[src/rtl/req_gnt_pkg.sv]
// Shared types for the request/grant ID tracker.
// The error code reports the first fault seen since reset or clear.
package req_gnt_pkg;

  typedef enum logic [1:0] {
    ERR_NONE    = 2'd0,
    ERR_DUP     = 2'd1,
    ERR_ORPHAN  = 2'd2,
    ERR_TIMEOUT = 2'd3
  } err_code_e;

endpackage

[src/rtl/req_gnt_entry.sv]
// One tracked ID: pending flag, saturating age and, with
// REQ_GNT_TIMEOUT_EN defined, a once-per-request timeout bit.
module req_gnt_entry
  import req_gnt_pkg::*;
#(
  parameter int LAT_W   = 8
`ifdef REQ_GNT_TIMEOUT_EN
 ,parameter int TIMEOUT = 16
`endif
) (
  input  logic             clk,
  input  logic             rst,
  input  logic             set_i,
  input  logic             clr_i,
  input  logic             rearm_i,
  output logic             pending_o,
  output logic [LAT_W-1:0] age_o
`ifdef REQ_GNT_TIMEOUT_EN
 ,output logic             timeout_o
`endif
);

  logic             pend_q;
  logic [LAT_W-1:0] age_q;
  logic [LAT_W-1:0] age_inc;

  assign age_inc = (&age_q) ? age_q : age_q + 1'b1;

  always_ff @(posedge clk or posedge rst) begin
    if (rst) begin
      pend_q <= 1'b0;
      age_q  <= '0;
    end else if (rearm_i || set_i) begin
      pend_q <= 1'b1;
      age_q  <= LAT_W'(1);
    end else if (clr_i) begin
      pend_q <= 1'b0;
      age_q  <= '0;
    end else if (pend_q) begin
      age_q  <= age_inc;
    end
  end

`ifdef REQ_GNT_TIMEOUT_EN
  logic to_q;
  logic fire;

  // Only an ageing entry can time out; a retire or re-arm this cycle wins.
  assign fire = pend_q && !set_i && !clr_i && !rearm_i && !to_q
             && (age_inc == LAT_W'(TIMEOUT));

  always_ff @(posedge clk or posedge rst) begin
    if (rst) begin
      to_q <= 1'b0;
    end else if (rearm_i || set_i || clr_i) begin
      to_q <= 1'b0;
    end else if (fire) begin
      to_q <= 1'b1;
    end
  end

  assign timeout_o = fire;
`endif

  assign pending_o = pend_q;
  assign age_o     = age_q;

endmodule

[src/rtl/req_gnt_id_tracker.sv]
// Tracks ID-tagged req/gnt traffic: latency, duplicate and orphan errors.
// Timeout detection is built only with REQ_GNT_TIMEOUT_EN defined.
module req_gnt_id_tracker
  import req_gnt_pkg::*;
#(
  parameter int ID_W    = 2,
  parameter int LAT_W   = 8,
  parameter int TIMEOUT = 16
) (
  input  logic                 clk,
  input  logic                 rst,
  input  logic                 req,
  input  logic [ID_W-1:0]      req_id,
  input  logic                 gnt,
  input  logic [ID_W-1:0]      gnt_id,
  input  logic                 err_clr,
  output logic [(1<<ID_W)-1:0] pending,
  output logic [ID_W:0]        outstanding,
  output logic                 gnt_ok,
  output logic [LAT_W-1:0]     gnt_lat,
  output logic                 dup_req_err,
  output logic                 orphan_gnt_err,
  output logic                 timeout_err,
  output err_code_e            err_code,
  output logic [ID_W-1:0]      err_id
);

  localparam int NUM_IDS = 1 << ID_W;

  logic req_q, gnt_q, req_ev, gnt_ev;
  logic [NUM_IDS-1:0] pend, req_hit, gnt_hit;
  logic [NUM_IDS-1:0] set_v, clr_v, rearm_v;
  logic [LAT_W-1:0]   age [NUM_IDS];

  logic dup_ev, orphan_ev, good_gnt;
  logic dup_q, orphan_q, gnt_ok_q;
  logic [LAT_W-1:0] gnt_lat_q;
  err_code_e new_code, base_code, code_d, code_q;
  logic [ID_W-1:0] new_id, id_d, id_q;
  logic [ID_W:0] cnt;

  assign req_ev = req & ~req_q;
  assign gnt_ev = gnt & ~gnt_q;

  always_comb begin
    req_hit = '0;
    gnt_hit = '0;
    for (int i = 0; i < NUM_IDS; i++) begin
      req_hit[i] = req_ev && (req_id == ID_W'(i));
      gnt_hit[i] = gnt_ev && (gnt_id == ID_W'(i));
    end
  end

  // Grants are judged on the state before this edge.
  assign rearm_v   = req_hit & gnt_hit & pend;
  assign set_v     = req_hit & ~pend;
  assign clr_v     = gnt_hit & pend & ~rearm_v;
  assign dup_ev    = |(req_hit & pend & ~gnt_hit);
  assign orphan_ev = |(gnt_hit & ~pend);
  assign good_gnt  = |(gnt_hit & pend);

`ifdef REQ_GNT_TIMEOUT_EN
  logic [NUM_IDS-1:0] to_fire;
  logic [ID_W-1:0]    to_id;
  logic               to_ev, to_err_q;

  assign to_ev = |to_fire;

  always_comb begin
    to_id = '0;
    for (int i = NUM_IDS - 1; i >= 0; i--) begin
      if (to_fire[i]) to_id = ID_W'(i);
    end
  end
`endif

  for (genvar g = 0; g < NUM_IDS; g++) begin : g_entry
`ifdef REQ_GNT_TIMEOUT_EN
    req_gnt_entry #(.LAT_W(LAT_W), .TIMEOUT(TIMEOUT)) u_entry (
      .clk(clk), .rst(rst),
      .set_i(set_v[g]), .clr_i(clr_v[g]), .rearm_i(rearm_v[g]),
      .pending_o(pend[g]), .age_o(age[g]), .timeout_o(to_fire[g])
    );
`else
    req_gnt_entry #(.LAT_W(LAT_W)) u_entry (
      .clk(clk), .rst(rst),
      .set_i(set_v[g]), .clr_i(clr_v[g]), .rearm_i(rearm_v[g]),
      .pending_o(pend[g]), .age_o(age[g])
    );
`endif
  end

  always_comb begin
    new_code = ERR_NONE;
    new_id   = '0;
    if (orphan_ev) begin
      new_code = ERR_ORPHAN;
      new_id   = gnt_id;
    end else if (dup_ev) begin
      new_code = ERR_DUP;
      new_id   = req_id;
    end
`ifdef REQ_GNT_TIMEOUT_EN
    else if (to_ev) begin
      new_code = ERR_TIMEOUT;
      new_id   = to_id;
    end
`endif
  end

  // A clear empties the capture slot, so a same-cycle error still lands.
  always_comb begin
    base_code = err_clr ? ERR_NONE : code_q;
    code_d    = base_code;
    id_d      = err_clr ? '0 : id_q;
    if (base_code == ERR_NONE && new_code != ERR_NONE) begin
      code_d = new_code;
      id_d   = new_id;
    end
  end

  always_ff @(posedge clk or posedge rst) begin
    if (rst) begin
      req_q     <= 1'b0;
      gnt_q     <= 1'b0;
      gnt_ok_q  <= 1'b0;
      gnt_lat_q <= '0;
      dup_q     <= 1'b0;
      orphan_q  <= 1'b0;
      code_q    <= ERR_NONE;
      id_q      <= '0;
    end else begin
      req_q     <= req;
      gnt_q     <= gnt;
      gnt_ok_q  <= good_gnt;
      if (good_gnt) gnt_lat_q <= age[gnt_id];
      dup_q     <= (dup_q & ~err_clr) | dup_ev;
      orphan_q  <= (orphan_q & ~err_clr) | orphan_ev;
      code_q    <= code_d;
      id_q      <= id_d;
    end
  end

`ifdef REQ_GNT_TIMEOUT_EN
  always_ff @(posedge clk or posedge rst) begin
    if (rst) to_err_q <= 1'b0;
    else     to_err_q <= (to_err_q & ~err_clr) | to_ev;
  end
  assign timeout_err = to_err_q;
`else
  assign timeout_err = 1'b0;
`endif

  always_comb begin
    cnt = '0;
    for (int i = 0; i < NUM_IDS; i++) begin
      cnt = cnt + {{ID_W{1'b0}}, pend[i]};
    end
  end

  assign pending        = pend;
  assign outstanding    = cnt;
  assign gnt_ok         = gnt_ok_q;
  assign gnt_lat        = gnt_lat_q;
  assign dup_req_err    = dup_q;
  assign orphan_gnt_err = orphan_q;
  assign err_code       = code_q;
  assign err_id         = id_q;

endmodule

[config.mk]
export PLATFORM = ihp-sg13g2
export DESIGN_NAME = req_gnt_id_tracker
export DESIGN_NICKNAME = d
export VERILOG_FILES = /design/src/rtl/req_gnt_pkg.sv /design/src/rtl/req_gnt_entry.sv /design/src/rtl/req_gnt_id_tracker.sv
export SDC_FILE = /design/constraint.sdc
export NUM_CORES = 1
export LEC_CHECK = 0
export BUFFER_PORTS_ARGS = -buffer_cell sg13g2_buf_2
export CAP_MARGIN = 20
export CORE_MARGIN = 24
export CORE_UTILIZATION = 53
export CTS_CLUSTER_SIZE = 6
export DETAILED_ROUTE_END_ITERATION = 10
export PLACE_DENSITY = 0.77
export SYNTH_ARGS = -nofsm -noshare
export SYNTH_HDL_FRONTEND = slang
export SYNTH_SLANG_ARGS = --single-unit
[constraint.sdc]
create_clock -name clk -period 1.4 [get_ports clk]
set_input_delay 0.28 -clock clk [delete_from_list [all_inputs] [get_ports clk]]
set_output_delay 0.28 -clock clk [all_outputs]
set_load 0.1 [all_outputs]
; ---- Word-level counts from Yosys, hierarchy flattened
; Index checks and enable logic that the tools add are counted.
[totals]
regBits = 53
in_bits = 9
output_inout_bits = 23
wordCells = 127
[op_classes]
n_addsub = 7
magnitude_cmp = 1
eq_ne = 10
n_mux = 35
bitwise = 21
reduce_logical = 37
[ops]
columns = op, n
row1 = 8-bit 2-to-1 mux, 18
row2 = "8-bit by 1-bit adder with 8-bit output, second input constant", 4
row3 = 4-bit bitwise AND, 8
row4 = 8-bit AND reduction, 4
row5 = 8-bit binary-select mux with 2-bit select, 1
row6 = 2-bit 2-to-1 mux, 7
row7 = "3-bit inequality test, second input constant", 4
row8 = 4-bit inverter, 3
row9 = 2-bit nonzero test, 6
row10 = 3-bit nonzero test, 4
row11 = 4-bit OR reduction, 3
row12 = 1-bit logical AND, 9
row13 = 1-bit 2-to-1 mux, 9
row14 = "2-bit equality test, second input constant", 4
row15 = 2-bit AND reduction, 4
row16 = 2-bit logical NOT, 3
row17 = 1-bit bitwise AND, 4
row18 = "2-bit by 1-bit equality test with 1-bit output, second input constant", 2
row19 = 1-bit logical OR, 4
row20 = 2-bit by 1-bit adder with 3-bit output, 1
row21 = 3-bit by 1-bit adder with 3-bit output, 1
row22 = "3-bit greater-or-equal comparator, second input constant", 1
row23 = 1-bit inverter, 3
row24 = 2-bit inverter with 3-bit output, 1
row25 = other kinds (2), 3

; ---- Longest topological paths before layout
[depth]
word_depth = 11
depth_mapped = 7
depth_no_buf = 5

; ---- Modules after synthesis
; A second synthesis with hierarchy kept.
[unflattened]
cells_unflattened = 320
area_unflattened_um2 = 5470.3
[modules_own_cells]
columns = module, n_inst, cells_per_inst, area_per_inst_um2, seq_area_each_um2
row1 = req_gnt_entry, 4, 48, 823.7, 440.9
row2 = req_gnt_id_tracker, 1, 128, 2175.4, 832.8

; ---- Worst setup path after synthesis
; OpenSTA, ideal clock, no wires.
[synth_path]
kind = flip-flop to output port
startpoint = reg g_entry[1].u_entry.pend_q
endpoint = out outstanding[1]
t_arrival_ns = 2.665
t_required_ns = 1.120
setup_slack_ns = -1.545
stages_incl_launch_ff = 5
n_path_buf = 1
path_cell_list = dfrbpq_1 -> buf_1 -> inv_1 -> nor4_1 -> a221oi_1
[synth_between]
elab_chain_cells = 3
[synth_lines]
columns = item, line_no
row1 = from (decl), req_gnt_entry.sv:23  ; logic pend_q;
row2 = from (signal assigned), req_gnt_entry.sv:31  ; pend_q <= 1'b0;
row3 = from (signal assigned), req_gnt_entry.sv:34  ; pend_q <= 1'b1;
row4 = from (signal assigned), req_gnt_entry.sv:37  ; pend_q <= 1'b0;
row5 = 1-bit by 1-bit adder with 2-bit output, req_gnt_id_tracker.sv:157  ; cnt = cnt + {{ID_W{1'b0}}, pend[i]};
row6 = 2-bit by 1-bit adder with 3-bit output, req_gnt_id_tracker.sv:157
row7 = 3-bit by 1-bit adder with 3-bit output, req_gnt_id_tracker.sv:157
row8 = to (decl), req_gnt_id_tracker.sv:18  ; output logic [ID_W:0] outstanding,
; No other way between the ends.

; ---- Worst setup path in the final report
[layout_path]
startpoint = reg g_entry[1].u_entry.pend_q
endpoint = out outstanding[2]
; The elaborated chain is that of the path after synthesis.

==> results.md <==
- Status: complete, no violations
- GRT Total Usage: 0.06145
- Finish-stage setup viols: 0
- Rows: 26
- Largest area contributor in the netlist: dfrbpq_1
- Placer Congestion: 0.5075
- Max Cap Viol: 0
- #FFs+latches synth: 53
- Pwr/cell area: 792.3 mW/mm2
- H-tree levels: 3
- Max transition margin: 0.8732
- Die width: 148.9 um
- Hold buffer count at cts: 0
- Vias in the first global route: 2,339
- Tcrit/Tclk final: 0.9542
- Root Driver: buf_4
- Shortest period the worst path allows: 1336 ps
- Most frequent cell on the critical path: buf_2
- Dpl ws: 28.41 ps
- Post-route ant nets: 0
- CTS tree: built
- Port Buffers: 30
- Final Hold Fails: 0
- Max-fanout violation count: 0
- Clock Tree Buf Depth: 2
- Skew final: 16.20 ps
- Slack of the critical path: 64.09 ps
- Hold Crit Class: input pin to register
- # DRC: 0
- Critical path endpoint category: primary output
- Max Fclk: 748.6 MHz
- Fin util: 0.6097
- Crit path arrival time: 1060 ps
- DR vias: 2,402
- Main synth FF type: dfrbpq_1
- Max incr delay on CP: 260 ps
- Final WL: 9.611 mm
- Die Y: 148.9 um
- Synth top cells by count: dfrbpq_1 (53), nor2_1 (27), inv_1 (22)
- Sequential area share after synthesis: 0.4813
- Die area: 0.02217 mm2
- Final net count: 382
- Startpoint Class: register
- Clk slew on worst S/H paths: 60 ps
- Initial antenna violation count: 0
- YS warnings: 1
- Syn_nets: 321
- Count leader, synth: dfrbpq_1
- Core Area: 0.009907 mm2
- TritonRoute pass-1 iters: 4
- Max-slew violations: 0
- # clock sinks: 53
- GRT overflow: 0
- Largest net degree at the start of global routing: 9
- CTS Buf Count: 9
- Mapped cell area: 0.005394 mm2
- Slowest-stage cell, CP: buf_2
- Via density per instance: 6.422
- First-pass GRT wire length: 15.04 mm
- Num ports: 32
- Layout cell share with drive strength beyond 1: 0.1524
- Post-Synthesis Cells: 312
- Initial Util: 0.5445
- Synth unique cells: 29
- Detailed Place HPWL: 7.492 mm
- Syn_area_per_cell: 17.29 um2
- Clock Latency Late Sink: 250 ps
- Synth-to-layout area growth: 11.97%
- Num tapcells: 0
- Fill cell count: 525
- CP Class: register to primary output
- Leakage Power: 269.5 nW
- Inserted Diodes: 0
- Max VDD drop: 0.008453 V
- Crit Path Max Fanout: 8
- Total chip power: 4.786 mW
- Critical path, cell by cell: buf_2 > inv_8 > nor4_2 > buf_2
- Critical path required time: 1120 ps
- Worst-Margin Slew: 317.8 ps
- Top post-synthesis cells by area: dfrbpq_1 (48%), mux4_1 (5.7%), mux2_1 (4.4%), nor2_1 (3.6%), nand3_1 (3.4%)
- Synth top area share: 0.4813
- 1st-iter DRT viols: 199
- Routed wire per std cell: 25.70 um
[cell type report]
type / instances / area (um2) / area share
clock buffers: 9 / 130.6 / 0.02163
clock inverters: 3 / 16.33 / 0.002704
inverters: 22 / 137.9 / 0.02283
multi-input cells: 220 / 2546 / 0.4214
flip-flops and latches: 53 / 2604 / 0.4311
tie cells: 1 / 7.258 / 0.001202
repair buffers: 66 / 598.8 / 0.09913
[state kept, by name, indices dropped and copies added (netlist names)]
signal                     flops
req_q                          1
gnt_ok                         1
g_entry.u_entry.pending_o      4
orphan_gnt_err                 1
gnt_lat                        8
err_id                         2
err_code                       2
gnt_q                          1
dup_req_err                    1
g_entry.u_entry.age_o         32
[final timing paths]
| path | start | endpoint | slack, ps | cells after the start |
|---|---|---|---|---|
| min in group asynchronous | rst | req_q | 300 | 2 |
| max | g_entry[1].u_entry.pending_o | outstanding[2] | 60 | 4 |
| max reg2reg | req_q | g_entry[0].u_entry.age_o[3] | 140 | 6 |
| min | req | req_q | 130 | 1 |
| max in group asynchronous | rst | g_entry[1].u_entry.age_o[1] | 690 | 4 |
| min reg2reg | orphan_gnt_err | orphan_gnt_err | 300 | 2 |
[worst max-delay path: cells and delay by family, from the launching register on]
| kind | cells | cell delay, ps |
|---|---|---|
| buffers and inverters | 3 | 410 |
| DFF | 1 | 220 |
| and+or+nand+nor | 1 | 170 |
[report_power, final]
part	switching, mW	internal [mW]
logic	0.957	0.501
clock network	0.333	0.244
registers	0.247	2.50
total	1.54	3.25
[logic make-up (layout without fill, tap and decap cells)]
logic type | after synthesis | in the layout | share of synthesized area
AOI/OAI and AO/OA | 55 | 55 | 0.1083
xor gates and xnor gates | 17 | 17 | 0.04575
buffers and inverters | 38 | 100 | 0.04743
DFF | 53 | 53 | 0.4813
muxes | 21 | 21 | 0.1002
other | 1 | 1 | 0.001345
and+or+nand+nor | 127 | 127 | 0.2156
[repair_timing]
item | CTS | global route
setup buffers | 0 | 6
setup endpoints to repair | 1 | 3
gates resized for setup | 3 | 3
pin swaps | 0 | 1
[placed cells by master (no fill, tap or decap), types with 3 or more instances in the layout]
| cell type | n |
|---|---|
| a21o_1 | 13 |
| or3_1 | 4 |
| inv_1 | 21 |
| nor2b_1 | 6 |
| buf_8 | 3 |
| xor2_1 | 10 |
| buf_2 | 35 |
| dfrbpq_2 | 4 |
| nor2_1 | 27 |
| buf_1 | 27 |
| o21ai_1 | 19 |
| nand4_1 | 13 |
| or2_1 | 9 |
| nand2b_1 | 6 |
| a22oi_1 | 3 |
| buf_4 | 10 |
| xnor2_1 | 7 |
| mux4_1 | 8 |
| inv_2 | 3 |
| a221oi_1 | 6 |
| and2_1 | 10 |
| nand3_1 | 20 |
| nor3_1 | 6 |
| mux2_1 | 13 |
| a21oi_1 | 14 |
| nand2_1 | 14 |
| dfrbpq_1 | 49 |
| nand3b_1 | 5 |
| and4_1 | 4 |
[metal layers]
metal	GRT usage	wire length [um]
Metal5	0	4
Metal4	0	129
Metal3	0.09499	4283
Metal2	0.1580	5193
[per-stage QoR]
step / instance area, um2 / cells / setup TNS (ps) / hold WS, ps
5_1_grt: 6040 / 374 / -8.011 / 92.48
6_report: 6040 / 374 / 0 / 125.1
3_3_place_gp: 5810 / 356 / 0 / 283.4
2_1_floorplan: 5440 / 312 / -559.2 / 271.5
4_1_cts: 5973 / 368 / 0 / 117.4
3_5_place_dp: 5810 / 356 / 0 / 284.5
Note: power is estimated with default switching activity, not from simulation.
